This design was run with a modified .lib file in place of the original IHP SG13G2 PDK's. Gate delays, capacitances and power were changed (see the excerpt below), so these are not the results of the original IHP SG13G2. The PDK's .lef, .gds and wire RC files are unchanged.

[config.mk]
export PLATFORM = ihp-sg13g2
export DESIGN_NAME = p2_link_rx
export DESIGN_NICKNAME = d
export VERILOG_FILES = /design/src/rtl/p2_link_rx.sv
export SDC_FILE = /design/constraint.sdc
export NUM_CORES = 1
export LEC_CHECK = 0
export BUFFER_PORTS_ARGS = -buffer_cell sg13g2_buf_1
export CORE_ASPECT_RATIO = 0.9
export CORE_MARGIN = 30
export CORE_UTILIZATION = 45
export CTS_BUF_LIST = sg13g2_buf_16
export CTS_CLUSTER_DIAMETER = 100
export DETAILED_ROUTE_END_ITERATION = 10
export LIB_FILES = /design/modified/sg13g2_stdcell_typ_1p20V_25C.lib
export PLACE_DENSITY_LB_ADDON = 0.08
export RECOVER_POWER = 25
export SKIP_CTS_REPAIR_TIMING = 1
export SLEW_MARGIN = 20
export SYNTH_ARGS = -nofsm -noshare
export SYNTH_HDL_FRONTEND = slang
export SYNTH_SLANG_ARGS = --single-unit
[constraint.sdc]
create_clock -name clk -period 1.7 [get_ports clk]
set_input_delay 0.17 -clock clk [delete_from_list [all_inputs] [get_ports clk]]
set_output_delay 0.17 -clock clk [all_outputs]
set_load 0.01 [all_outputs]
[src/rtl/p2_link_rx.sv]
// p2_link_rx
// Serial receiver for the player-2 controller link. Recovers five button
// levels from a single idle-high line driven by the slave board and holds
// them until the next good frame, or clears them if the link goes quiet.
//
// Frame, LSB first: start(0), d0=up, d1=down, d2=left, d3=right, d4=attack,
// [even parity over d0..d4], stop(1).
//
// Build option:
//   P2_LINK_PARITY_EN  defined   -> 8-bit frames with a parity bit, checked.
//                      undefined -> 7-bit frames, start/stop checks only.
//   The slave-side transmitter must use the same setting.
//
// Parameters:
//   CLKS_PER_BIT  clk cycles per serial bit (>= 4)
//   TIMEOUT_CLKS  clk cycles without a good frame before the link is lost
//
// Ports:
//   clk          system clock
//   reset        asynchronous, active-low reset
//   rx_in        raw serial line (asynchronous, idles high)
//   btn_up/down/left/right/attack   latched player-2 button levels
//   frame_valid  one-cycle strobe: a good frame has just loaded the buttons
//   frame_err    one-cycle strobe: a frame was rejected (start/parity/stop)
//   link_ok      high while good frames keep arriving within TIMEOUT_CLKS
//
// frame_valid and frame_err are bare strobes with no ready/back-pressure:
// a consumer must act in the single cycle they are high; they are never
// high together.

module p2_link_rx #(
   parameter int CLKS_PER_BIT = 868,
   parameter int TIMEOUT_CLKS = 2000000
) (
   input  logic clk,
   input  logic reset,
   input  logic rx_in,
   output logic btn_up,
   output logic btn_down,
   output logic btn_left,
   output logic btn_right,
   output logic btn_attack,
   output logic frame_valid,
   output logic frame_err,
   output logic link_ok
);

   localparam int CW = $clog2(CLKS_PER_BIT);
   localparam int TW = $clog2(TIMEOUT_CLKS + 1);

   localparam logic [CW-1:0] HALF_LAST = CW'(CLKS_PER_BIT / 2 - 1);
   localparam logic [CW-1:0] BIT_LAST  = CW'(CLKS_PER_BIT - 1);
   localparam logic [TW-1:0] TMO_LAST  = TW'(TIMEOUT_CLKS - 1);
   localparam logic [TW-1:0] TMO_MAX   = TW'(TIMEOUT_CLKS);

   typedef enum logic [2:0] {
      S_IDLE,
      S_START,
      S_DATA,
`ifdef P2_LINK_PARITY_EN
      S_PARITY,
`endif
      S_STOP,
      S_WAIT_HIGH
   } state_t;

   state_t        state, state_d;
   logic          rx_meta, rx_sync, rx_prev;
   logic [CW-1:0] cnt, cnt_d;
   logic [2:0]    bit_cnt, bit_d;
   logic [4:0]    shift, shift_d;
   logic [4:0]    btn_q;
   logic [TW-1:0] tmo_cnt;
   logic          load_btn, reject;
   logic          par_ok;
`ifdef P2_LINK_PARITY_EN
   logic          par_ok_d;
`else
   assign par_ok = 1'b1;
`endif

   // Two-flop synchronizer plus one delayed copy for falling-edge detection.
   // All three reset high so a released reset on an idle line is not a start.
   always_ff @(posedge clk or negedge reset) begin
      if (!reset) begin
         rx_meta <= 1'b1;
         rx_sync <= 1'b1;
         rx_prev <= 1'b1;
      end else begin
         rx_meta <= rx_in;
         rx_sync <= rx_meta;
         rx_prev <= rx_sync;
      end
   end

   // FSM state and frame datapath registers.
   always_ff @(posedge clk or negedge reset) begin
      if (!reset) begin
         state   <= S_IDLE;
         cnt     <= '0;
         bit_cnt <= '0;
         shift   <= '0;
`ifdef P2_LINK_PARITY_EN
         par_ok  <= 1'b0;
`endif
      end else begin
         state   <= state_d;
         cnt     <= cnt_d;
         bit_cnt <= bit_d;
         shift   <= shift_d;
`ifdef P2_LINK_PARITY_EN
         par_ok  <= par_ok_d;
`endif
      end
   end

   // Next-state and per-frame control. All samples happen when cnt reaches
   // its terminal value, i.e. at mid-bit since START only waits half a bit.
   always_comb begin
      state_d  = state;
      cnt_d    = cnt;
      bit_d    = bit_cnt;
      shift_d  = shift;
`ifdef P2_LINK_PARITY_EN
      par_ok_d = par_ok;
`endif
      load_btn = 1'b0;
      reject   = 1'b0;
      case (state)
         S_IDLE: begin
            if (rx_prev && !rx_sync) begin
               state_d = S_START;
               cnt_d   = '0;
            end
         end
         S_START: begin
            if (cnt == HALF_LAST) begin
               cnt_d = '0;
               if (!rx_sync) begin
                  state_d = S_DATA;
                  bit_d   = '0;
               end else begin
                  reject  = 1'b1;
                  state_d = S_IDLE;
               end
            end else begin
               cnt_d = cnt + 1'b1;
            end
         end
         S_DATA: begin
            if (cnt == BIT_LAST) begin
               cnt_d   = '0;
               shift_d = {rx_sync, shift[4:1]};
               if (bit_cnt == 3'd4) begin
`ifdef P2_LINK_PARITY_EN
                  state_d = S_PARITY;
`else
                  state_d = S_STOP;
`endif
               end else begin
                  bit_d = bit_cnt + 1'b1;
               end
            end else begin
               cnt_d = cnt + 1'b1;
            end
         end
`ifdef P2_LINK_PARITY_EN
         S_PARITY: begin
            if (cnt == BIT_LAST) begin
               cnt_d    = '0;
               par_ok_d = (rx_sync == ^shift);
               state_d  = S_STOP;
            end else begin
               cnt_d = cnt + 1'b1;
            end
         end
`endif
         S_STOP: begin
            if (cnt == BIT_LAST) begin
               cnt_d = '0;
               if (rx_sync) begin
                  load_btn = par_ok;
                  reject   = !par_ok;
                  state_d  = S_IDLE;
               end else begin
                  // Low stop bit: framing error or a break. Wait for the line
                  // to recover so a held-low line is not seen as new starts.
                  reject  = 1'b1;
                  state_d = S_WAIT_HIGH;
               end
            end else begin
               cnt_d = cnt + 1'b1;
            end
         end
         S_WAIT_HIGH: begin
            if (rx_sync) state_d = S_IDLE;
         end
         default: state_d = S_IDLE;
      endcase
   end

   // Button latch, strobes and link timeout. A good frame in the same cycle
   // as expiry wins. The timeout counter saturates at TIMEOUT_CLKS.
   always_ff @(posedge clk or negedge reset) begin
      if (!reset) begin
         btn_q       <= '0;
         frame_valid <= 1'b0;
         frame_err   <= 1'b0;
         link_ok     <= 1'b0;
         tmo_cnt     <= '0;
      end else begin
         frame_valid <= load_btn;
         frame_err   <= reject;
         if (load_btn) begin
            btn_q   <= shift;
            link_ok <= 1'b1;
            tmo_cnt <= '0;
         end else begin
            if (tmo_cnt != TMO_MAX) tmo_cnt <= tmo_cnt + 1'b1;
            if (tmo_cnt >= TMO_LAST) begin
               btn_q   <= '0;
               link_ok <= 1'b0;
            end
         end
      end
   end

   assign btn_up     = btn_q[0];
   assign btn_down   = btn_q[1];
   assign btn_left   = btn_q[2];
   assign btn_right  = btn_q[3];
   assign btn_attack = btn_q[4];

endmodule

[ihp-sg13g2_excerpts/config.mk]
# Excerpt of ihp-sg13g2/config.mk
# A value set with ?= is a default, which the design's own settings replace.
export DONT_USE_CELLS += \
sg13g2_lgcp_1 \
sg13g2_sighold \
sg13g2_slgcp_1 \
sg13g2_dfrbp_2
export IO_PLACER_V ?= Metal2
export IO_PLACER_H ?= Metal3
export MIN_ROUTING_LAYER    ?= Metal2
export MAX_ROUTING_LAYER    ?= Metal5
[ihp-sg13g2_excerpts/tech.lef]
# Excerpt of ihp-sg13g2/lef/sg13g2_tech.lef
LAYER Metal1
  TYPE ROUTING ;
  DIRECTION HORIZONTAL ;
  PITCH 0.42 ;
  WIDTH 0.16 ;
END Metal1
LAYER Metal2
  TYPE ROUTING ;
  DIRECTION VERTICAL ;
  PITCH 0.48 ;
  WIDTH 0.20 ;
END Metal2
LAYER Metal3
  TYPE ROUTING ;
  DIRECTION HORIZONTAL ;
  PITCH 0.42 ;
  WIDTH 0.20 ;
END Metal3
LAYER Metal4
  TYPE ROUTING ;
  DIRECTION VERTICAL ;
  PITCH 0.48 ;
  WIDTH 0.20 ;
END Metal4
LAYER Metal5
  TYPE ROUTING ;
  DIRECTION HORIZONTAL ;
  PITCH 0.42 ;
  WIDTH 0.20 ;
END Metal5
# Excerpt of ihp-sg13g2/lef/sg13g2_stdcell.lef
SITE CoreSite
  CLASS CORE ;
  SIZE 0.48 BY 3.78 ;
END CoreSite
[ihp-sg13g2_excerpts/setRC.tcl]
# Excerpt of ihp-sg13g2/setRC.tcl
# kohm/um and pF/um, for estimates until the routed wires are extracted.
set_layer_rc -layer Metal2 -resistance 2.53519E-03 -capacitance 1.69121E-04
set_layer_rc -layer Metal3 -resistance 1.54329E-03 -capacitance 1.82832E-04
set_layer_rc -layer Metal4 -resistance 6.31424E-04 -capacitance 1.66454E-04
set_layer_rc -layer Metal5 -resistance 6.84051E-04 -capacitance 8.57431E-05
set_wire_rc -signal -resistance 2.07259E-03 -capacitance 1.73072E-04
set_wire_rc -clock -resistance 2.48603E-03 -capacitance 1.44812E-04
[ihp-sg13g2_excerpts/modified/cells.lib]
/* modified .lib (not the original values) */
/* Excerpt of the modified library that the flow read. It holds, for a selection of cell families,
   the type with the most total area after synthesis of the first run. It also covers part of the
   worst setup path after synthesis of the first run. Some of that path's arcs have their delay
   table, with only the index points near the path's slews and loads. The other tables are samples,
   cut to their first index points. Everything else is left out. */
/* /design/modified/sg13g2_stdcell_typ_1p20V_25C.lib (modified) */
library (sg13g2_stdcell_typ_1p20V_25C) {
  delay_model : table_lookup;
  capacitive_load_unit (1,pf);
  leakage_power_unit : "1pW";
  time_unit : "1ns";
  voltage_unit : "1V";
  nom_voltage : 1.2;
  power_lut_template (POWER_7x7ds1) {
    variable_1 : input_transition_time;
    variable_2 : total_output_net_capacitance;
  }
  lu_table_template (TIMING_DELAY_7x7ds1) {
    variable_1 : input_net_transition;
    variable_2 : total_output_net_capacitance;
  }
  power_lut_template (passive_POWER_7x1ds1) {
    variable_1 : input_transition_time;
  }
  cell (sg13g2_a21oi_1) {
    area : 9.072;
    cell_leakage_power : 43.5013;
    pin (Y) {
      direction : "output";
      function : "!((A1*A2)+B1)";
      timing () {
        related_pin : "A1";
        timing_sense : negative_unate;
        timing_type : combinational;
        cell_rise (TIMING_DELAY_7x7ds1) {
          index_1 ("0.0186, 0.0966, 0.174");
          index_2 ("0.001, 0.0234");
          values ( \
            "0.0652052, 0.248397", \
            "0.10098, 0.293515", \
            "0.120564, 0.331448" \
          );
        }
      }
    }
    pin (A1) {
      direction : "input";
      capacitance : 0.00316462;
      rise_capacitance : 0.00313522;
      fall_capacitance : 0.00319402;
    }
    pin (A2) {
      direction : "input";
      capacitance : 0.00320196;
      rise_capacitance : 0.00325061;
      fall_capacitance : 0.00315332;
    }
    pin (B1) {
      direction : "input";
      capacitance : 0.0030222;
      rise_capacitance : 0.00309624;
      fall_capacitance : 0.00294818;
    }
  }
  cell (sg13g2_and4_1) {
    area : 14.5152;
    cell_leakage_power : 101.779;
    pin (X) {
      direction : "output";
      function : "(A*B*C*D)";
      timing () {
        related_pin : "A";
        timing_sense : positive_unate;
        timing_type : combinational;
        cell_rise (TIMING_DELAY_7x7ds1) {
          index_1 ("0.0186, 0.0966, 0.174");
          index_2 ("0.001, 0.0234, 0.039");
          values ( \
            "0.187742, 0.324472, 0.39966", \
            "0.237369, 0.375231, 0.450285", \
            "0.277901, 0.417277, 0.49283" \
          );
        }
      }
    }
    pin (A) {
      direction : "input";
      capacitance : 0.00229868;
      rise_capacitance : 0.00228571;
      fall_capacitance : 0.00231165;
    }
    pin (B) {
      direction : "input";
      capacitance : 0.00242092;
      rise_capacitance : 0.00245435;
      fall_capacitance : 0.00238747;
    }
    pin (C) {
      direction : "input";
      capacitance : 0.00241645;
      rise_capacitance : 0.00245892;
      fall_capacitance : 0.00237399;
    }
    pin (D) {
      direction : "input";
      capacitance : 0.00242418;
      rise_capacitance : 0.0024758;
      fall_capacitance : 0.00237254;
    }
  }
  cell (sg13g2_buf_1) {
    area : 7.2576;
    cell_leakage_power : 41.9205;
    pin (X) {
      direction : "output";
      function : "A";
      timing () {
        related_pin : "A";
        timing_sense : positive_unate;
        timing_type : combinational;
        cell_fall (TIMING_DELAY_7x7ds1) {
          index_1 ("0.0186, 0.0966, 0.174, 0.3294");
          index_2 ("0.001, 0.0234");
          values ( \
            "0.09433, 0.193125", \
            "0.153012, 0.254423", \
            "0.188704, 0.292601", \
            "0.237578, 0.348314" \
          );
        }
      }
    }
    pin (A) {
      direction : "input";
      capacitance : 0.00190125;
      rise_capacitance : 0.00192589;
      fall_capacitance : 0.0018766;
    }
  }
  cell (sg13g2_dfrbpq_1) {
    area : 48.9888;
    cell_leakage_power : 260.363;
    pin (Q) {
      direction : "output";
      function : "IQ";
      timing () {
        related_pin : "CLK";
        timing_sense : non_unate;
        timing_type : rising_edge;
        cell_rise (TIMING_DELAY_7x7ds1) {
          index_1 ("0.0186, 0.0966");
          index_2 ("0.001, 0.0234, 0.039");
          values ( \
            "0.207895, 0.294669, 0.35228", \
            "0.257864, 0.345404, 0.403168" \
          );
        }
      }
    }
    pin (CLK) {
      direction : "input";
      capacitance : 0.00204956;
      rise_capacitance : 0.00219732;
      fall_capacitance : 0.00187718;
      internal_power () {
        rise_power (passive_POWER_7x1ds1) {
          index_1 ("0.0186, 0.0966");
          values ( \
            "0.00894791, 0.00863501" \
          );
        }
      }
    }
    pin (D) {
      direction : "input";
      capacitance : 0.00105052;
      rise_capacitance : 0.00104305;
      fall_capacitance : 0.00105799;
    }
    pin (RESET_B) {
      direction : "input";
      capacitance : 0.00376413;
      rise_capacitance : 0.00377148;
      fall_capacitance : 0.003758;
    }
    ff (IQ,IQN) {
      clear : "RESET_B'";
      clocked_on : "CLK";
      next_state : "D";
    }
  }
  cell (sg13g2_inv_1) {
    area : 5.4432;
    cell_leakage_power : 42.2121;
    pin (Y) {
      direction : "output";
      function : "!(A)";
      timing () {
        related_pin : "A";
        timing_sense : negative_unate;
        timing_type : combinational;
        cell_rise (TIMING_DELAY_7x7ds1) {
          index_1 ("0.0186, 0.0966");
          index_2 ("0.001, 0.0234, 0.039");
          values ( \
            "0.0324922, 0.134137, 0.202456", \
            "0.0629368, 0.201259, 0.2723" \
          );
        }
      }
    }
    pin (A) {
      direction : "input";
      capacitance : 0.00203589;
      rise_capacitance : 0.00207263;
      fall_capacitance : 0.00199915;
    }
  }
  cell (sg13g2_mux2_1) {
    area : 18.144;
    cell_leakage_power : 128.096;
    pin (X) {
      direction : "output";
      function : "(!S*A0)+(S*A1)";
      timing () {
        related_pin : "A0";
        timing_sense : positive_unate;
        timing_type : combinational;
        cell_rise (TIMING_DELAY_7x7ds1) {
          index_1 ("0.0186, 0.0966");
          index_2 ("0.001, 0.0234, 0.039");
          values ( \
            "0.132974, 0.251837, 0.32655", \
            "0.192748, 0.312171, 0.387047" \
          );
        }
      }
    }
    pin (A0) {
      direction : "input";
      capacitance : 0.00233566;
      rise_capacitance : 0.00237133;
      fall_capacitance : 0.00229999;
    }
    pin (A1) {
      direction : "input";
      capacitance : 0.00242307;
      rise_capacitance : 0.0024586;
      fall_capacitance : 0.00238755;
    }
    pin (S) {
      direction : "input";
      capacitance : 0.00424226;
      rise_capacitance : 0.00428114;
      fall_capacitance : 0.00420339;
    }
  }
  cell (sg13g2_nand2_1) {
    area : 7.2576;
    cell_leakage_power : 49.5598;
    pin (Y) {
      direction : "output";
      function : "!(A*B)";
    }
    pin (A) {
      direction : "input";
      capacitance : 0.00236646;
      rise_capacitance : 0.00240066;
      fall_capacitance : 0.00233226;
    }
    pin (B) {
      direction : "input";
      capacitance : 0.00244206;
      rise_capacitance : 0.00253874;
      fall_capacitance : 0.00234536;
    }
  }
  cell (sg13g2_nand4_1) {
    area : 10.8864;
    pin (Y) {
      direction : "output";
      function : "!(A*B*C*D)";
      timing () {
        related_pin : "C";
        timing_sense : negative_unate;
        timing_type : combinational;
        cell_fall (TIMING_DELAY_7x7ds1) {
          index_1 ("0.0966, 0.174");
          index_2 ("0.001, 0.0234");
          values ( \
            "0.193954, 0.531139", \
            "0.227112, 0.579365" \
          );
        }
      }
    }
    pin (A) {
      direction : "input";
      capacitance : 0.00235424;
      rise_capacitance : 0.00238003;
      fall_capacitance : 0.00232846;
    }
    pin (B) {
      direction : "input";
      capacitance : 0.00246848;
      rise_capacitance : 0.00254772;
      fall_capacitance : 0.00238923;
    }
    pin (C) {
      direction : "input";
      capacitance : 0.00248384;
      rise_capacitance : 0.0025735;
      fall_capacitance : 0.00239417;
    }
    pin (D) {
      direction : "input";
      capacitance : 0.00245946;
      rise_capacitance : 0.00255944;
      fall_capacitance : 0.00235948;
    }
  }
  cell (sg13g2_nor2_1) {
    area : 7.2576;
    cell_leakage_power : 33.9986;
    pin (Y) {
      direction : "output";
      function : "!(A+B)";
      internal_power () {
        related_pin : "B";
        rise_power (POWER_7x7ds1) {
          index_1 ("0.0186, 0.0966, 0.174");
          index_2 ("0.001, 0.0234, 0.039");
          values ( \
            "0.00188939, 0.00224278, 0.0022449", \
            "0.00181883, 0.00202853, 0.00205858", \
            "0.00194916, 0.00200982, 0.00202593" \
          );
        }
      }
    }
    pin (A) {
      direction : "input";
      capacitance : 0.00215888;
      rise_capacitance : 0.00213865;
      fall_capacitance : 0.00217912;
    }
    pin (B) {
      direction : "input";
      capacitance : 0.00207253;
      rise_capacitance : 0.00212487;
      fall_capacitance : 0.00202019;
    }
  }
  cell (sg13g2_nor4_2) {
    area : 21.7728;
    pin (Y) {
      direction : "output";
      function : "!(A+B+C+D)";
      timing () {
        related_pin : "B";
        timing_sense : negative_unate;
        timing_type : combinational;
        cell_rise (TIMING_DELAY_7x7ds1) {
          index_1 ("0.0186, 0.0966, 0.174");
          index_2 ("0.001, 0.0468, 0.078");
          values ( \
            "0.142579, 0.51082, 0.758069", \
            "0.176574, 0.546597, 0.79434", \
            "0.198701, 0.57505, 0.823317" \
          );
        }
      }
    }
    pin (A) {
      direction : "input";
      capacitance : 0.0040888;
      rise_capacitance : 0.00404157;
      fall_capacitance : 0.00413603;
    }
    pin (B) {
      direction : "input";
      capacitance : 0.00405918;
      rise_capacitance : 0.00404687;
      fall_capacitance : 0.00407149;
    }
    pin (C) {
      direction : "input";
      capacitance : 0.00402716;
      rise_capacitance : 0.00404711;
      fall_capacitance : 0.00400722;
    }
    pin (D) {
      direction : "input";
      capacitance : 0.00392912;
      rise_capacitance : 0.00406026;
      fall_capacitance : 0.00379797;
    }
  }
  cell (sg13g2_o21ai_1) {
    area : 9.072;
    cell_leakage_power : 89.9144;
    pin (Y) {
      direction : "output";
      function : "!((A1+A2)*B1)";
      timing () {
        related_pin : "A2";
        timing_sense : negative_unate;
        timing_type : combinational;
        cell_fall (TIMING_DELAY_7x7ds1) {
          index_1 ("0.0186, 0.0966");
          index_2 ("0.001, 0.0234");
          values ( \
            "0.0416817, 0.141693", \
            "0.0663195, 0.178865" \
          );
        }
      }
    }
    pin (A1) {
      direction : "input";
      capacitance : 0.00323669;
      rise_capacitance : 0.00332561;
      fall_capacitance : 0.00314776;
    }
    pin (A2) {
      direction : "input";
      capacitance : 0.00320698;
      rise_capacitance : 0.00338644;
      fall_capacitance : 0.00302751;
    }
    pin (B1) {
      direction : "input";
      capacitance : 0.00308124;
      rise_capacitance : 0.00316764;
      fall_capacitance : 0.00299485;
    }
  }
  cell (sg13g2_or4_1) {
    area : 14.5152;
    cell_leakage_power : 78.1887;
    pin (X) {
      direction : "output";
      function : "(A+B+C+D)";
      timing () {
        related_pin : "A";
        timing_sense : positive_unate;
        timing_type : combinational;
        cell_rise (TIMING_DELAY_7x7ds1) {
          index_1 ("0.0186, 0.0966, 0.174");
          index_2 ("0.001, 0.0234");
          values ( \
            "0.079709, 0.161885", \
            "0.130543, 0.212539", \
            "0.165671, 0.249124" \
          );
        }
      }
    }
    pin (A) {
      direction : "input";
      capacitance : 0.00178562;
      rise_capacitance : 0.0017947;
      fall_capacitance : 0.00177653;
    }
    pin (B) {
      direction : "input";
      capacitance : 0.00172303;
      rise_capacitance : 0.00174725;
      fall_capacitance : 0.00169882;
    }
    pin (C) {
      direction : "input";
      capacitance : 0.00170043;
      rise_capacitance : 0.00173561;
      fall_capacitance : 0.00166526;
    }
    pin (D) {
      direction : "input";
      capacitance : 0.00164378;
      rise_capacitance : 0.00171573;
      fall_capacitance : 0.00157183;
    }
  }
  cell (sg13g2_xor2_1) {
    area : 14.5152;
    cell_leakage_power : 116.435;
    pin (X) {
      direction : "output";
      function : "(A^B)";
      timing () {
        related_pin : "A";
        timing_sense : non_unate;
        timing_type : combinational;
        cell_rise (TIMING_DELAY_7x7ds1) {
          index_1 ("0.0186, 0.0966");
          index_2 ("0.001, 0.0234");
          values ( \
            "0.0745823, 0.242147", \
            "0.110921, 0.284184" \
          );
        }
      }
      internal_power () {
        related_pin : "B";
        rise_power (POWER_7x7ds1) {
          index_1 ("0.0186, 0.0966");
          index_2 ("0.001, 0.0234");
          values ( \
            "0.00534352, 0.00502866", \
            "0.00481949, 0.00477774" \
          );
        }
      }
    }
    pin (A) {
      direction : "input";
      capacitance : 0.00453876;
      rise_capacitance : 0.00459278;
      fall_capacitance : 0.00448474;
    }
    pin (B) {
      direction : "input";
      capacitance : 0.00405713;
      rise_capacitance : 0.00412125;
      fall_capacitance : 0.00399302;
    }
  }
}
# results with the modified .lib
# Word-level counts from Yosys, hierarchy flattened
# Cells that the tools add are included.
dict set report totals {
  output_inout_bits 8
  word_cells 75
  inputBits 3
  ff_bits 53
}
dict set report classes {
  order_cmp 1
  addsub 3
  n_eq_ne 16
  n_reduce_logical 12
  n_mux 31
}
# op n
set ops {}
lappend ops {{$mux 21} 2}
lappend ops {{$mux 3} 11}
lappend ops {{$mux 10} 3}
lappend ops {{$pmux 10 s3} 1}
lappend ops {{$add 21x1->21 const B} 1}
lappend ops {{$ge 21x21->1 const B} 1}
lappend ops {{$ne 21x21->1 const B} 1}
lappend ops {{$ne 2x2->1 const B} 8}
lappend ops {{$pmux 3 s5} 1}
lappend ops {{$add 10x1->10 const B} 1}
lappend ops {{$eq 10x10->1 const B} 1}
lappend ops {{$eq 10x9->1 const B} 1}
lappend ops {{$mux 5} 2}
lappend ops {{$mux 1} 8}
lappend ops {{$eq 3x2->1 const B} 2}
lappend ops {{$eq 3x3->1 const B} 2}
lappend ops {{$pmux 3 s2} 1}
lappend ops {{$reduce_and 6->1} 1}
lappend ops {{$reduce_bool 2->1} 3}
lappend ops {{$reduce_and 5->1} 1}
lappend ops {{$reduce_and 2->1} 2}
lappend ops {{$add 3x1->3 const B} 1}
lappend ops {{$eq 3x1->1 const B} 1}
lappend ops {{$logic_not 3->1} 1}
lappend ops {{other kinds (6)} 6}

# Logic depth before layout (Yosys ltp)
# Gate-level depths: netlist of the first run.
dict set report logic_depth {
  ltp_word 4
  mapped_depth 7
  ltp_nobuf 5
}

# Worst setup path after synthesis of the first run
# Ideal clock, no wire load.
dict set report synth_timing {
  path_kind {register to register}
  startpoint {register cnt[0]}
  endpoint {register btn_q[2]}
  arrival_time_ps 1647
  path_slack_ps -114
  setup_time_ps 167
  n_path_buf 3
  path_stages_with_launch 8
  required_ps 1533
  period_less_slack_ps 1814
  cell_sequence {dfrbpq_1 buf_2 nand4_1 buf_1 nor4_2 buf_2 nand2b_1 o21ai_1}
}
dict set report synth_between {
  elab_chain_cells 4
  elab_cells_between_ends 5
  cone_classes {eq/ne: 1; mux: 3; reduce/logical: 1}
}
# element line
set synth_lines {}
lappend synth_lines {{start: declaration} 69} ;# logic [CW-1:0] cnt, cnt_d;
lappend synth_lines {{start signal: assignment} 108} ;# cnt <= cnt_d;
lappend synth_lines {{$eq 10x10->1 *} 179} ;# if (cnt == BIT_LAST) begin
lappend synth_lines {{$mux 1 *} 179}
lappend synth_lines {{$mux 1 *} 129} ;# case (state)
lappend synth_lines {{$mux 5 / $reduce_bool 2->1 (equally long branches)} --}
lappend synth_lines {{end signal: assignment} 215} ;# btn_q <= shift;
lappend synth_lines {{end: declaration} 72} ;# logic [4:0] btn_q;
# Mark *: on every way between the ends. The rest lies on a longest branch, timed or not.
# A chain may end at the register's enable or synchronous reset.

# Worst setup path in the final report of the first run
dict set report layout_timing {
  startpoint {register cnt[4]}
  endpoint {register shift[3]}
}
dict set report layout_between {
  elab_chain_cells 2
}
# element line
set layout_lines {}
lappend layout_lines {{$eq 10x10->1} 151} ;# if (cnt == BIT_LAST) begin
lappend layout_lines {{$reduce_and 2->1 (no source line)} --}
lappend layout_lines {{end signal: assignment} 110} ;# shift <= shift_d;
lappend layout_lines {{end: declaration} 71} ;# logic [4:0] shift, shift_d;
# Every way passes these cells.

# Use of the excerpt's cells after synthesis of the first run
# cell_type n area_um2
set synth_cells_by_type {}
lappend synth_cells_by_type {dfrbpq_1 53 2596.4}
lappend synth_cells_by_type {nor2_1 38 275.8}
lappend synth_cells_by_type {xor2_1 17 246.8}
lappend synth_cells_by_type {nand2_1 20 145.2}
lappend synth_cells_by_type {o21ai_1 15 136.1}
lappend synth_cells_by_type {nand4_1 12 130.6}
lappend synth_cells_by_type {mux2_1 6 108.9}
lappend synth_cells_by_type {a21oi_1 11 99.8}
lappend synth_cells_by_type {inv_1 12 65.3}
lappend synth_cells_by_type {nor4_2 3 65.3}
lappend synth_cells_by_type {and4_1 4 58.1}
lappend synth_cells_by_type {buf_1 5 36.3}
lappend synth_cells_by_type {or4_1 2 29.0}
lappend synth_cells_by_type {{types not in the excerpt (13)} 69 732.9}
lappend synth_cells_by_type {total 267 4726.4}

# Slew, load and delay along the worst setup path after synthesis of the first run
# Ideal clock, no wire load.
dict set report synth_launch {
  path_kind {register to register}
  launch_clock_arrival_ns 0.0000
}
# cell_type pins edges input_slew_ns fanout output_load_pF cell_delay_ns t_out_ns
set synth_path_arcs {}
lappend synth_path_arcs {dfrbpq_1 {CLK -> Q} {rise -> rise} 0.0000 1 0.0022 0.2008 0.2008}
lappend synth_path_arcs {buf_2 {A -> X} {rise -> rise} 0.0291 9 0.0223 0.1679 0.3686}
lappend synth_path_arcs {nand4_1 {C -> Y} {rise -> fall} 0.1014 1 0.0019 0.2092 0.5779}
lappend synth_path_arcs {buf_1 {A -> X} {fall -> fall} 0.1300 7 0.0185 0.2484 0.8263}
lappend synth_path_arcs {nor4_2 {B -> Y} {fall -> rise} 0.1203 6 0.0117 0.2701 1.0964}
lappend synth_path_arcs {buf_2 {A -> X} {rise -> rise} 0.2662 10 0.0228 0.3120 1.4083}
lappend synth_path_arcs {nand2b_1 {A_N -> Y} {rise -> rise} 0.1163 1 0.0034 0.1810 1.5894}
lappend synth_path_arcs {o21ai_1 {A2 -> Y} {rise -> fall} 0.0688 1 0.0011 0.0578 1.6472}
dict set report synth_path_end {
  arrival_time_ns 1.6472
  required_ns 1.5328
  path_slack_ns -0.1144
}

# results with the modified .lib
==> impl_results.html, run 1 <==
<table>
<tr><th>Metric</th><th>Value</th></tr>
<tr><th colspan="2">CTS</th></tr>
<tr><td>Clock tree from TritonCTS</td><td>done</td></tr>
<tr><td>Clock Root Buffer</td><td>sg13g2_buf_16</td></tr>
<tr><td>Clock tree sinks</td><td>53</td></tr>
<tr><td>Clock latency at the later pin of the worst-skew pair</td><td>0.31 ns</td></tr>
<tr><td>Deepest clock path buffer count</td><td>2</td></tr>
<tr><td>Count of H-tree levels built during CTS</td><td>3</td></tr>
<tr><td>Total clock buffers created by CTS</td><td>9</td></tr>
<tr><td>Clock-pin slew of the registers on the worst-case setup and hold paths</td><td>0.04 ns</td></tr>
<tr><th colspan="2">Global routing</th></tr>
<tr><td>Sum of overflow across all layers after global routing</td><td>0</td></tr>
<tr><td>Global-route wire length before repair</td><td>12500 um</td></tr>
<tr><td>Largest net degree at the start of global routing</td><td>9</td></tr>
<tr><td>Number of global-route vias before repair</td><td>2180</td></tr>
<tr><td>Initial antenna violation count</td><td>0</td></tr>
<tr><td>Gr usage total</td><td>0.0412</td></tr>
<tr><th colspan="2">STA</th></tr>
<tr><td>Count of endpoints failing setup in the final report</td><td>34</td></tr>
<tr><td>Period minus WS final</td><td>1.92 ns</td></tr>
<tr><td>Worst relative slew slack</td><td>0.852</td></tr>
<tr><td>Number of failing hold endpoints at the final stage</td><td>0</td></tr>
<tr><td>Maximum achievable frequency</td><td>520 MHz</td></tr>
<tr><td>Clock tree skew after final layout</td><td>0.00525 ns</td></tr>
<tr><td>Crit path setup slack, layout</td><td>-0.222 ns</td></tr>
<tr><td>Fin. max-slew vios</td><td>0</td></tr>
<tr><td>Setup repair after global routing missed its margin</td><td>yes</td></tr>
<tr><td>Final hold slack</td><td>0.0281 ns</td></tr>
<tr><td>Crit share post-route</td><td>1.13</td></tr>
<tr><td>Pin slew with the least headroom to its limit</td><td>0.370 ns</td></tr>
<tr><td>Pins over their fanout limit</td><td>0</td></tr>
<tr><th colspan="2">Synthesis</th></tr>
<tr><td>Count of distinct cell types in the synthesized netlist</td><td>26</td></tr>
<tr><td>Post-synthesis simple-gate area fraction</td><td>0.254</td></tr>
<tr><td>Most used flip-flop cell after synthesis</td><td>sg13g2_dfrbpq_1</td></tr>
<tr><td>Cell types with the highest counts after synthesis</td><td>sg13g2_dfrbpq_1 (53), sg13g2_nor2_1 (38), sg13g2_nand2_1 (20)</td></tr>
<tr><td>Area of the mapped netlist</td><td>4730 sq um</td></tr>
<tr><td>Ranking of synthesized cells by area</td><td>sg13g2_dfrbpq_1 (55%), sg13g2_nor2_1 (5.8%), sg13g2_xor2_1 (5.2%), sg13g2_xnor2_1 (3.4%), sg13g2_nand2_1 (3.1%)</td></tr>
<tr><td>Sequential fraction of the synthesis area</td><td>0.549</td></tr>
<tr><td>Syn. warnings</td><td>1</td></tr>
<tr><td>Cells after Synth</td><td>267</td></tr>
<tr><td>Post-synthesis mux area share</td><td>0.0230</td></tr>
<tr><td>Number of synthesized register bits</td><td>53</td></tr>
<tr><td>Cell taking the most area after synthesis</td><td>sg13g2_dfrbpq_1</td></tr>
<tr><td>Largest family of logic cells by synthesized area</td><td>simple AND/OR/NAND/NOR gates</td></tr>
<tr><td>Most instantiated library cell after synthesis</td><td>sg13g2_dfrbpq_1</td></tr>
<tr><td>Mapped Nets</td><td>270</td></tr>
<tr><td>Mean Syn Cell Area</td><td>17.7 sq um</td></tr>
<tr><td>Post-synthesis share of cell area spent on xor and xnor gates</td><td>0.0860</td></tr>
<tr><td>Share of the synthesized area in the top cell type</td><td>0.549</td></tr>
<tr><td>Synthesized-area fraction occupied by ao, oa, aoi and oai cells</td><td>0.0626</td></tr>
<tr><th colspan="2">Drt</th></tr>
<tr><td>Post-DR wirelength/cell</td><td>21.7 um</td></tr>
<tr><td>Routed Wire Length</td><td>7960 um</td></tr>
<tr><td>DR vias/cell</td><td>5.88</td></tr>
<tr><td>Count of antenna-violating nets left after detailed routing</td><td>0</td></tr>
<tr><td>Number of search-and-repair iterations in the first detailed-routing pass</td><td>4</td></tr>
<tr><td>Post-route DRC violation count</td><td>0</td></tr>
<tr><td>Via count</td><td>2153</td></tr>
<tr><td>Routed length on Metal4</td><td>101 um</td></tr>
<tr><td>Iteration-0 DRC Markers</td><td>110</td></tr>
<tr><td>Metal3 WL</td><td>3650 um</td></tr>
<tr><td>Post-route Metal2 wirelength</td><td>4200 um</td></tr>
<tr><th colspan="2">Die</th></tr>
<tr><td>Area of the die</td><td>26400 sq um</td></tr>
<tr><td>Ports</td><td>11</td></tr>
<tr><td>Die Y-Extent</td><td>157 um</td></tr>
<tr><td>Number of core rows</td><td>25</td></tr>
<tr><td>Initial standard-cell utilization of the core</td><td>0.465</td></tr>
<tr><td>Width of the chip</td><td>168 um</td></tr>
<tr><td>Well-tap cell count</td><td>0</td></tr>
<tr><td>Floorplan core area</td><td>10200 sq um</td></tr>
<tr><th colspan="2">Final layout</th></tr>
<tr><td>Layout Nets</td><td>364</td></tr>
<tr><td>Multi-input combinational cell area</td><td>2130 sq um</td></tr>
<tr><td>Fill count</td><td>525</td></tr>
<tr><td>Share of the core filled with cells in the final layout</td><td>0.595</td></tr>
<tr><td>Count of antenna diodes in the layout</td><td>0</td></tr>
<tr><td>Flip-flop and latch area</td><td>2610 sq um</td></tr>
<tr><td>Share of post-route cells with drive strength above 1</td><td>0.156</td></tr>
<tr><td>Final Instance Count excl. Fillers</td><td>366</td></tr>
<tr><td>Layout Area Growth over Synthesis</td><td>27.8%</td></tr>
<tr><th colspan="2">Power</th></tr>
<tr><td>Total power density per cell area</td><td>412 nW/um^2</td></tr>
<tr><td>Maximum vdd drop</td><td>2900 uV</td></tr>
<tr><td>Portion of total power attributed to combinational logic</td><td>0.088</td></tr>
<tr><td>Fraction of power consumed by the clock network</td><td>0.323</td></tr>
<tr><td>Leak pwr</td><td>201 nW</td></tr>
<tr><td>Internal power component</td><td>2.01 mW</td></tr>
<tr><td>Switching power</td><td>0.478 mW</td></tr>
<tr><td>Net Sw Frac</td><td>0.192</td></tr>
<tr><td>Part of the total power dissipated in sequential elements</td><td>0.589</td></tr>
<tr><th colspan="2">Worst setup path</th></tr>
<tr><td>Register-to-register setup slack</td><td>-0.22 ns</td></tr>
<tr><td>Worst endpoint required time</td><td>1.85 ns</td></tr>
<tr><td>Cell chain of the critical path</td><td>nor2_2, nand4_1, buf_2, buf_1, nor4_2, buf_1, mux2_1</td></tr>
<tr><td>Most prevalent standard cell on the critical path</td><td>sg13g2_buf_1</td></tr>
<tr><td>Arrival time at the worst endpoint</td><td>2.07 ns</td></tr>
<tr><td>Worst Reg2Reg Path Length in Cells</td><td>7</td></tr>
<tr><td>Cell with the largest stage delay on the worst path</td><td>sg13g2_buf_2</td></tr>
<tr><td>Reg-to-reg endpoint</td><td>shift[3]$_DFFE_PN0P_</td></tr>
<tr><td>Crit start category</td><td>flip-flop</td></tr>
<tr><td>Worst Path Max Fanout</td><td>5</td></tr>
<tr><td>Kind of end point of the critical path</td><td>flip-flop</td></tr>
<tr><td>RR Startpoint</td><td>cnt[4]$_DFFE_PN0P_</td></tr>
<tr><td>Crit Path Class</td><td>flip-flop to flip-flop</td></tr>
<tr><td>Crit. Startpoint</td><td>cnt[4]$_DFFE_PN0P_</td></tr>
<tr><td>Slowest stage delay, CP</td><td>0.28 ns</td></tr>
<tr><th colspan="2">Placed design</th></tr>
<tr><td>Weighted congestion at the end of routability-driven global placement</td><td>0.480</td></tr>
<tr><td>Total of buffers placed on input and output ports</td><td>10</td></tr>
<tr><td>Post-DP HPWL</td><td>5770 um</td></tr>
<tr><td>Number of cells after detailed placement</td><td>340</td></tr>
<tr><th colspan="2">Worst hold path</th></tr>
<tr><td>Hold worst-path end</td><td>rx_meta$_DFF_PN1_</td></tr>
<tr><td>Cell depth of the worst hold path</td><td>2</td></tr>
<tr><td>Classification of the worst-slack hold path</td><td>primary input to flip-flop</td></tr>
<tr><td>Origin of the worst min-delay path</td><td>rx_in</td></tr>
<tr><th colspan="2">Flow run</th></tr>
<tr><td>Max_cap viols</td><td>0</td></tr>
<tr><th colspan="2">Status</th></tr>
<tr><td>Violated checks</td><td>setup timing</td></tr>
<tr><td>Result of the run</td><td>complete, but fails checks</td></tr>
</table>
worst max-delay path: cells and delay by family (launching register included):
family / cells / cell delay (ns)
muxes: 1 / 0.28
and+or+nand+nor: 3 / 0.56
buffers and inverters: 3 / 0.69
DFF: 1 / 0.25
power by group through the flow:
stage	clock (mW)	sequential, mW	combinational [mW]
2_1_floorplan	0	1.51	0.0931
3_3_place_gp	0	1.49	0.200
3_5_place_dp	0	1.48	0.204
4_1_cts	0.819	1.47	0.206
5_1_grt	0.869	1.47	0.247
6_report	0.803	1.47	0.219
worst max-delay path by stage:
| stage | endpoint | slack, ns | cells after the start |
|---|---|---|---|
| after floorplan | btn_q[2]$_DFFE_PN0P_ | -0.01 | 6 |
| after global placement | tmo_cnt[17]$_DFFE_PN0P_ | -0.20 | 7 |
| after detailed placement | tmo_cnt[0]$_DFFE_PN0P_ | -0.21 | 7 |
| after CTS | tmo_cnt[17]$_DFFE_PN0P_ | -0.22 | 7 |
| after global routing | tmo_cnt[16]$_DFFE_PN0P_ | -0.38 | 7 |
| final | shift[3]$_DFFE_PN0P_ | -0.22 | 7 |
logic make-up after synthesis:
kind of cell | after synthesis
DFF | 53
buffers and inverters | 19
AOI/OAI and AO/OA | 31
muxes | 6
and+or+nand+nor | 130
xor gates and xnor gates | 28
per-stage QoR:
step                      setup slack [ns]  power (mW)  TNS, ns  cell area, sq um
after floorplan                    -0.0123        1.60  -0.0246              4740
after global placement              -0.202        1.68    -4.68              5280
after detailed placement            -0.208        1.69    -4.75              5280
after CTS                           -0.219        2.49    -5.28              5730
after global routing                -0.379        2.59    -9.52              6040
final                               -0.222        2.49    -4.61              6040
flip-flops by register name, indices dropped and copies added, names as in the netlist:
signal	cells
tmo_cnt	21
cnt	10
btn_q	5
shift	5
bit_cnt	3
state	3
frame_err	1
frame_valid	1
link_ok	1
rx_meta	1
rx_prev	1
rx_sync	1
layout make-up:
type	count	share of cell area
Clock inverter	7	0.00631
Multi-Input combinational cell	195	0.353
Clock buffer	9	0.0676
Inverter	12	0.0108
Sequential cell	53	0.431
Timing Repair Buffer	90	0.132
placed cells by master, fill, tap and decap left out, drive strengths merged, types with 11 or more instances in the layout:
master / Yosys / routed
nand2: 20 / 20
dfrbpq: 53 / 53
a21oi: 11 / 11
nor4: 11 / 11
buf: 7 / 99
nand4: 12 / 12
inv: 12 / 19
nor3: 12 / 12
xnor2: 11 / 11
o21ai: 15 / 15
nor2: 38 / 38
xor2: 17 / 17
layer usage:
layer | part of all wire | global-route usage
Metal2 | 0.53 | 0.0964
Metal3 | 0.46 | 0.0712
Metal4 | 0.013 | 0
Metal5 | 0 | 0
Power figures use the tool's default switching activity.
==> run 2, diff against run 1 <==
- PLACE_DENSITY: unset -> 0.65
- PLACE_DENSITY_LB_ADDON: 0.08 -> unset
# results with the modified .lib
==> run 2 against run 1 <==
  * The run still ends with setup timing unresolved
  * Global-route usage up 0.090 points
  * Count of clock-buffer cells in the layout stayed put
  * Utilization shrank 0.70 points
  * Sequential power is essentially flat
  * Wire length decreased by 0.28%
  * Highest routed layer unchanged
==> impl_results.html, run 2 (synthesized netlist as in run 1, its figures left out) <==
<table>
<tr><th>Metric</th><th>Value</th></tr>
<tr><th colspan="2">Flow run</th></tr>
<tr><td>Max_cap viols</td><td>0</td></tr>
<tr><th colspan="2">Placed design</th></tr>
<tr><td>Instance area after placement</td><td>5240 sq um</td></tr>
<tr><td>Worst setup timing slack at the placement stage</td><td>-0.170 ns</td></tr>
<tr><td>Number of cells after detailed placement</td><td>334</td></tr>
<tr><td>Weighted congestion at the end of routability-driven global placement</td><td>0.474</td></tr>
<tr><td>Total of buffers placed on input and output ports</td><td>10</td></tr>
<tr><td>Post-DP HPWL</td><td>5820 um</td></tr>
<tr><th colspan="2">Worst setup path</th></tr>
<tr><td>Buffers and inverters on the worst path</td><td>4</td></tr>
<tr><td>Most prevalent standard cell on the critical path</td><td>sg13g2_buf_8</td></tr>
<tr><td>Worst endpoint required time</td><td>1.83 ns</td></tr>
<tr><td>Crit start category</td><td>flip-flop</td></tr>
<tr><td>Cell chain of the critical path</td><td>nor2_2, nand4_1, buf_2, nor4_2, buf_8, buf_8, inv_2, o21ai_1</td></tr>
<tr><td>Worst Path Max Fanout</td><td>8</td></tr>
<tr><td>Cell with the largest stage delay on the worst path</td><td>sg13g2_nor4_2</td></tr>
<tr><td>Category of cells accounting for the largest share of critical-path delay</td><td>buffers and inverters</td></tr>
<tr><td>Kind of end point of the critical path</td><td>flip-flop</td></tr>
<tr><td>Register-to-register setup slack</td><td>-0.19 ns</td></tr>
<tr><td>Slowest stage delay, CP</td><td>0.32 ns</td></tr>
<tr><td>RR Startpoint</td><td>cnt[4]$_DFFE_PN0P_</td></tr>
<tr><td>Reg-to-reg endpoint</td><td>link_ok$_DFFE_PN0P_</td></tr>
<tr><td>Crit Path Class</td><td>flip-flop to flip-flop</td></tr>
<tr><td>Worst Reg2Reg Path Length in Cells</td><td>8</td></tr>
<tr><td>Arrival time at the worst endpoint</td><td>2.02 ns</td></tr>
<tr><th colspan="2">Global routing</th></tr>
<tr><td>Initial antenna violation count</td><td>0</td></tr>
<tr><td>Global-route wire length before repair</td><td>12900 um</td></tr>
<tr><td>Sum of overflow across all layers after global routing</td><td>0</td></tr>
<tr><td>Largest net degree at the start of global routing</td><td>9</td></tr>
<tr><td>Gr usage total</td><td>0.0421</td></tr>
<tr><td>Number of global-route vias before repair</td><td>2188</td></tr>
<tr><th colspan="2">Drt</th></tr>
<tr><td>DR vias/cell</td><td>5.87</td></tr>
<tr><td>Routed length on Metal4</td><td>88 um</td></tr>
<tr><td>Via count</td><td>2101</td></tr>
<tr><td>Count of antenna-violating nets left after detailed routing</td><td>0</td></tr>
<tr><td>Number of search-and-repair iterations in the first detailed-routing pass</td><td>4</td></tr>
<tr><td>Post-route DRC violation count</td><td>0</td></tr>
<tr><td>Metal3 WL</td><td>3520 um</td></tr>
<tr><td>Post-route Metal2 wirelength</td><td>4330 um</td></tr>
<tr><td>Routed Wire Length</td><td>7940 um</td></tr>
<tr><td>Post-DR wirelength/cell</td><td>22.2 um</td></tr>
<tr><td>Iteration-0 DRC Markers</td><td>118</td></tr>
<tr><th colspan="2">STA</th></tr>
<tr><td>Period minus WS final</td><td>1.89 ns</td></tr>
<tr><td>Count of endpoints failing setup in the final report</td><td>34</td></tr>
<tr><td>Maximum achievable frequency</td><td>530 MHz</td></tr>
<tr><td>Clock tree skew after final layout</td><td>0.00390 ns</td></tr>
<tr><td>Worst relative slew slack</td><td>0.849</td></tr>
<tr><td>Crit share post-route</td><td>1.11</td></tr>
<tr><td>Pin slew with the least headroom to its limit</td><td>0.379 ns</td></tr>
<tr><td>Crit path setup slack, layout</td><td>-0.188 ns</td></tr>
<tr><td>Setup repair after global routing missed its margin</td><td>yes</td></tr>
<tr><td>Final hold slack</td><td>0.0265 ns</td></tr>
<tr><td>Number of failing hold endpoints at the final stage</td><td>0</td></tr>
<tr><td>Fin. max-slew vios</td><td>0</td></tr>
<tr><td>Pins over their fanout limit</td><td>0</td></tr>
<tr><th colspan="2">Final layout</th></tr>
<tr><td>Area of all placed cells without fillers</td><td>5970 sq um</td></tr>
<tr><td>Leading registers by flop count</td><td>tmo_cnt: 21 flops, cnt: 10 flops</td></tr>
<tr><td>Fill count</td><td>535</td></tr>
<tr><td>Layout Area Growth over Synthesis</td><td>26.3%</td></tr>
<tr><td>Count of antenna diodes in the layout</td><td>0</td></tr>
<tr><td>Most common library cell in the layout ignoring fill and taps</td><td>sg13g2_buf_1</td></tr>
<tr><td>Share of post-route cells with drive strength above 1</td><td>0.137</td></tr>
<tr><td>Register with the most flip-flops</td><td>tmo_cnt</td></tr>
<tr><td>Most used cells in the layout excluding fill and tap cells</td><td>sg13g2_buf_1 (68), sg13g2_dfrbpq_1 (48), sg13g2_nor2_1 (34)</td></tr>
<tr><td>Final Instance Count excl. Fillers</td><td>358</td></tr>
<tr><td>Layout Nets</td><td>356</td></tr>
<tr><td>Max FFs per register</td><td>21</td></tr>
<tr><th colspan="2">Power</th></tr>
<tr><td>Leak pwr</td><td>201 nW</td></tr>
<tr><td>Total power after layout</td><td>2.51 mW</td></tr>
<tr><td>Total power density per cell area</td><td>420 nW/um^2</td></tr>
<tr><td>Maximum vdd drop</td><td>6130 uV</td></tr>
<tr><th colspan="2">CTS</th></tr>
<tr><td>Clock-pin slew of the registers on the worst-case setup and hold paths</td><td>0.04 ns</td></tr>
<tr><td>Clock tree from TritonCTS</td><td>done</td></tr>
<tr><td>Clock tree sinks</td><td>53</td></tr>
<tr><td>Clock Root Buffer</td><td>sg13g2_buf_16</td></tr>
<tr><td>Count of H-tree levels built during CTS</td><td>3</td></tr>
<tr><td>Total clock buffers created by CTS</td><td>9</td></tr>
<tr><td>Deepest clock path buffer count</td><td>2</td></tr>
<tr><td>Clock latency at the later pin of the worst-skew pair</td><td>0.31 ns</td></tr>
<tr><th colspan="2">Worst hold path</th></tr>
<tr><td>Origin of the worst min-delay path</td><td>rx_in</td></tr>
<tr><td>Classification of the worst-slack hold path</td><td>primary input to flip-flop</td></tr>
<tr><td>Hold worst-path end</td><td>rx_meta$_DFF_PN1_</td></tr>
<tr><td>Cell depth of the worst hold path</td><td>2</td></tr>
<tr><th colspan="2">Die</th></tr>
<tr><td>Die Y-Extent</td><td>157 um</td></tr>
<tr><td>Number of core rows</td><td>25</td></tr>
<tr><td>Floorplan core area</td><td>10200 sq um</td></tr>
<tr><td>Well-tap cell count</td><td>0</td></tr>
<tr><td>Initial standard-cell utilization of the core</td><td>0.465</td></tr>
<tr><td>Ports</td><td>11</td></tr>
<tr><td>Width of the chip</td><td>168 um</td></tr>
<tr><td>Area of the die</td><td>26400 sq um</td></tr>
<tr><th colspan="2">Status</th></tr>
<tr><td>Violated checks</td><td>setup timing</td></tr>
<tr><td>Result of the run</td><td>complete, but fails checks</td></tr>
</table>
run 2: worst register-to-register path, stage by stage, from the launching register on:
cell and delay [ns]:
sg13g2_dfrbpq_2 0.26, sg13g2_nor2_2 0.09, sg13g2_nand4_1 0.24, sg13g2_buf_2 0.28
sg13g2_nor4_2 0.32, sg13g2_buf_8 0.29, sg13g2_buf_8 0.16, sg13g2_inv_2 0.05
sg13g2_o21ai_1 0.04
run 2: layout make-up:
class	instances	area [sq um]	share of cell area
Inverter	12	67.1	0.0112
Sequential cell	53	2610	0.436
Clock buffer	9	408	0.0684
Timing Repair Buffer	82	737	0.123
Multi-Input combinational cell	195	2120	0.354
Clock inverter	7	38.1	0.00638
run 2: metrics by stage:
stage | setup TNS, ns | util
2_1_floorplan | -0.0246 | -
3_5_place_dp | -3.75 | 0.516
4_1_cts | -5.11 | 0.559
3_3_place_gp | -2.08 | 0.516
6_report | -4.18 | 0.588
5_1_grt | -9.60 | 0.588
run 2: per-layer routing:
layer,GRT usage,vias up,part of all wire
Metal3,0.0681,29,0.44
Metal1,-,1147,-
Metal4,0,0,0.011
Metal5,0,-,0
Metal2,0.105,925,0.55
run 2: how the worst max path moves through the flow:
stage                              end  slack (ns)  cells after the start              startpoint
6_report           link_ok$_DFFE_PN0P_       -0.19                      8      cnt[4]$_DFFE_PN0P_
3_5_place_dp    tmo_cnt[8]$_DFFE_PN0P_       -0.17                      7      cnt[7]$_DFFE_PN0P_
2_1_floorplan     btn_q[2]$_DFFE_PN0P_       -0.01                      6      cnt[7]$_DFFE_PN0P_
3_3_place_gp    tmo_cnt[8]$_DFFE_PN0P_       -0.12                      7      cnt[7]$_DFFE_PN0P_
5_1_grt        tmo_cnt[19]$_DFFE_PN0P_       -0.33                      5  tmo_cnt[8]$_DFFE_PN0P_
4_1_cts         tmo_cnt[8]$_DFFE_PN0P_       -0.21                      7      cnt[2]$_DFFE_PN0P_
run 2: power by group:
part / switching (mW) / internal [mW]
Sequential: 0.0291 / 1.45
Clock: 0.312 / 0.484
Combinational: 0.148 / 0.0842
==> run 3, diff against run 2 <==
- PLACE_DENSITY: 0.65 -> 0.7
# results with the modified .lib
==> run 3 against run 2 <==
  * The run still ends with setup timing unresolved
  * Power fell by 1.8%
  * Worst hold slack gained 0.0056 ns
  * Combinational power down 4%
  * Wire length shrank 2.5%
  * Clock skew about the same
  * First-iteration DRC count grew 42%
  * Flip-flop and latch count unchanged
  * Final cell count up 1.4%
  * Sequential power about the same
  * Maximum frequency is 1.0% lower
  * Setup slack lost 0.019 ns
  * Largest cell class unchanged
  * Highest routed layer unchanged
==> impl_results.html, run 3 (synthesized netlist as in run 1, its figures left out) <==
<table>
<tr><th>Metric</th><th>Value</th></tr>
<tr><th colspan="2">Status</th></tr>
<tr><td>Result of the run</td><td>complete, but fails checks</td></tr>
<tr><td>Violated checks</td><td>setup timing</td></tr>
<tr><th colspan="2">Worst setup path</th></tr>
<tr><td>RR Startpoint</td><td>cnt[2]$_DFFE_PN0P_</td></tr>
<tr><td>Register-to-register setup slack</td><td>-0.21 ns</td></tr>
<tr><td>Arrival time at the worst endpoint</td><td>2.05 ns</td></tr>
<tr><td>Crit start category</td><td>flip-flop</td></tr>
<tr><td>Crit. Startpoint</td><td>cnt[2]$_DFFE_PN0P_</td></tr>
<tr><td>Reg-to-reg endpoint</td><td>btn_q[4]$_DFFE_PN0P_</td></tr>
<tr><td>Worst Reg2Reg Path Length in Cells</td><td>7</td></tr>
<tr><td>Worst Path Max Fanout</td><td>6</td></tr>
<tr><td>Kind of end point of the critical path</td><td>flip-flop</td></tr>
<tr><td>Crit Path Class</td><td>flip-flop to flip-flop</td></tr>
<tr><td>Worst endpoint required time</td><td>1.84 ns</td></tr>
<tr><th colspan="2">Drt</th></tr>
<tr><td>Count of antenna-violating nets left after detailed routing</td><td>0</td></tr>
<tr><td>Iteration-0 DRC Markers</td><td>168</td></tr>
<tr><td>Via count</td><td>2138</td></tr>
<tr><td>Post-DR wirelength/cell</td><td>21.3 um</td></tr>
<tr><td>DR vias/cell</td><td>5.89</td></tr>
<tr><td>Routed Wire Length</td><td>7740 um</td></tr>
<tr><td>Number of search-and-repair iterations in the first detailed-routing pass</td><td>4</td></tr>
<tr><td>Post-route DRC violation count</td><td>0</td></tr>
<tr><th colspan="2">STA</th></tr>
<tr><td>Pin slew with the least headroom to its limit</td><td>0.370 ns</td></tr>
<tr><td>Crit path setup slack, layout</td><td>-0.207 ns</td></tr>
<tr><td>Fin. max-slew vios</td><td>0</td></tr>
<tr><td>Maximum achievable frequency</td><td>524 MHz</td></tr>
<tr><td>Crit share post-route</td><td>1.12</td></tr>
<tr><td>Pins over their fanout limit</td><td>0</td></tr>
<tr><td>Period minus WS final</td><td>1.91 ns</td></tr>
<tr><td>Worst relative slew slack</td><td>0.853</td></tr>
<tr><td>Setup repair after global routing missed its margin</td><td>yes</td></tr>
<tr><td>Clock tree skew after final layout</td><td>0.00360 ns</td></tr>
<tr><td>Number of failing hold endpoints at the final stage</td><td>0</td></tr>
<tr><td>Final hold slack</td><td>0.0321 ns</td></tr>
<tr><td>Count of endpoints failing setup in the final report</td><td>35</td></tr>
<tr><th colspan="2">Global routing</th></tr>
<tr><td>Largest net degree at the start of global routing</td><td>9</td></tr>
<tr><td>Sum of overflow across all layers after global routing</td><td>0</td></tr>
<tr><td>Layer with the highest usage after global routing</td><td>Metal2</td></tr>
<tr><td>Gr usage total</td><td>0.0393</td></tr>
<tr><td>Initial antenna violation count</td><td>0</td></tr>
<tr><td>Metal4 Use GR</td><td>0</td></tr>
<tr><td>Metal2 routing resource usage after global routing</td><td>0.0945</td></tr>
<tr><td>Number of global-route vias before repair</td><td>2192</td></tr>
<tr><td>Global-route wire length before repair</td><td>12200 um</td></tr>
<tr><td>Metal3 routing resource usage after global routing</td><td>0.0661</td></tr>
<tr><th colspan="2">CTS</th></tr>
<tr><td>Deepest clock path buffer count</td><td>2</td></tr>
<tr><td>Total clock buffers created by CTS</td><td>9</td></tr>
<tr><td>Clock latency at the later pin of the worst-skew pair</td><td>0.31 ns</td></tr>
<tr><td>Count of H-tree levels built during CTS</td><td>3</td></tr>
<tr><td>Clock tree from TritonCTS</td><td>done</td></tr>
<tr><td>Clock Root Buffer</td><td>sg13g2_buf_16</td></tr>
<tr><td>Clock tree sinks</td><td>53</td></tr>
<tr><td>Clock-pin slew of the registers on the worst-case setup and hold paths</td><td>0.04 ns</td></tr>
<tr><th colspan="2">Worst hold path</th></tr>
<tr><td>Cell depth of the worst hold path</td><td>2</td></tr>
<tr><td>Hold worst-path end</td><td>rx_meta$_DFF_PN1_</td></tr>
<tr><td>Classification of the worst-slack hold path</td><td>primary input to flip-flop</td></tr>
<tr><td>Origin of the worst min-delay path</td><td>rx_in</td></tr>
<tr><th colspan="2">Die</th></tr>
<tr><td>Initial standard-cell utilization of the core</td><td>0.465</td></tr>
<tr><td>Die Y-Extent</td><td>157 um</td></tr>
<tr><td>Ports</td><td>11</td></tr>
<tr><td>Floorplan core area</td><td>10200 sq um</td></tr>
<tr><td>Well-tap cell count</td><td>0</td></tr>
<tr><td>Width of the chip</td><td>168 um</td></tr>
<tr><td>Number of core rows</td><td>25</td></tr>
<tr><td>Area of the die</td><td>26400 sq um</td></tr>
<tr><th colspan="2">Final layout</th></tr>
<tr><td>Area of all placed cells without fillers</td><td>6060 sq um</td></tr>
<tr><td>Fill count</td><td>515</td></tr>
<tr><td>Final Instance Count excl. Fillers</td><td>363</td></tr>
<tr><td>Count of antenna diodes in the layout</td><td>0</td></tr>
<tr><td>Layout Area Growth over Synthesis</td><td>28.2%</td></tr>
<tr><td>Share of post-route cells with drive strength above 1</td><td>0.185</td></tr>
<tr><td>Share of the core filled with cells in the final layout</td><td>0.596</td></tr>
<tr><td>Max FFs per register</td><td>21</td></tr>
<tr><td>Layout Nets</td><td>365</td></tr>
<tr><td>Register with the most flip-flops</td><td>tmo_cnt</td></tr>
<tr><td>Most common library cell in the layout ignoring fill and taps</td><td>sg13g2_buf_1</td></tr>
<tr><td>Most used cells in the layout excluding fill and tap cells</td><td>sg13g2_buf_1 (69), sg13g2_dfrbpq_1 (50), sg13g2_nor2_1 (20)</td></tr>
<tr><td>Leading registers by flop count</td><td>tmo_cnt: 21 flops, cnt: 10 flops</td></tr>
<tr><th colspan="2">Placed design</th></tr>
<tr><td>Number of cells after detailed placement</td><td>339</td></tr>
<tr><td>Post-DP HPWL</td><td>5500 um</td></tr>
<tr><td>Total of buffers placed on input and output ports</td><td>10</td></tr>
<tr><td>Instance area after placement</td><td>5270 sq um</td></tr>
<tr><td>Worst setup timing slack at the placement stage</td><td>-0.256 ns</td></tr>
<tr><td>Weighted congestion at the end of routability-driven global placement</td><td>0.477</td></tr>
<tr><th colspan="2">Power</th></tr>
<tr><td>Total power density per cell area</td><td>406 nW/um^2</td></tr>
<tr><td>Leak pwr</td><td>200 nW</td></tr>
<tr><td>Maximum vdd drop</td><td>4280 uV</td></tr>
<tr><th colspan="2">Flow run</th></tr>
<tr><td>Max_cap viols</td><td>0</td></tr>
</table>
==> run 3: metal layers <==
metal | wire, um | share of wire
Metal5 | 0 | 0
Metal4 | 130 | 0.017
Metal3 | 3460 | 0.45
Metal2 | 4140 | 0.54
==> run 3: final cells by class <==
class / count / area, sq um / area share
Sequential cell: 53 / 2600 / 0.429
Multi-Input combinational cell: 195 / 2160 / 0.356
Timing Repair Buffer: 91 / 809 / 0.134
Clock buffer: 9 / 408 / 0.0674
Inverter: 12 / 65.3 / 0.0108
Clock inverter: 3 / 16.3 / 0.00270
==> run 3: critical path, cell delays in order, from the launching register on <==
cell	delay (ns)
sg13g2_dfrbpq_1	0.25
sg13g2_nor2_2	0.09
sg13g2_nand4_1	0.17
sg13g2_buf_2	0.26
sg13g2_nor4_2	0.37
sg13g2_buf_8	0.33
sg13g2_nand2b_1	0.20
sg13g2_o21ai_1	0.09
==> run 3: power breakdown <==
part / switching (mW) / internal (mW)
Combinational: 0.139 / 0.0838
Sequential: 0.0228 / 1.45
Clock: 0.292 / 0.477
==> run 3: how the worst max path moves through the flow <==
stage                                          to  depth (start not counted)
after detailed placement  tmo_cnt[11]$_DFFE_PN0P_                          7
after floorplan              btn_q[2]$_DFFE_PN0P_                          6
final                        btn_q[4]$_DFFE_PN0P_                          7
after global placement     tmo_cnt[7]$_DFFE_PN0P_                          7
after CTS                 tmo_cnt[11]$_DFFE_PN0P_                          7
after global routing         shift[3]$_DFFE_PN0P_                          7
==> run 3: stage by stage <==
step	power [mW]	TNS, ns
2_1_floorplan	1.60	-0.0246
4_1_cts	2.46	-7.18
3_3_place_gp	1.68	-5.94
5_1_grt	2.56	-11.04
3_5_place_dp	1.69	-6.19
6_report	2.46	-4.77
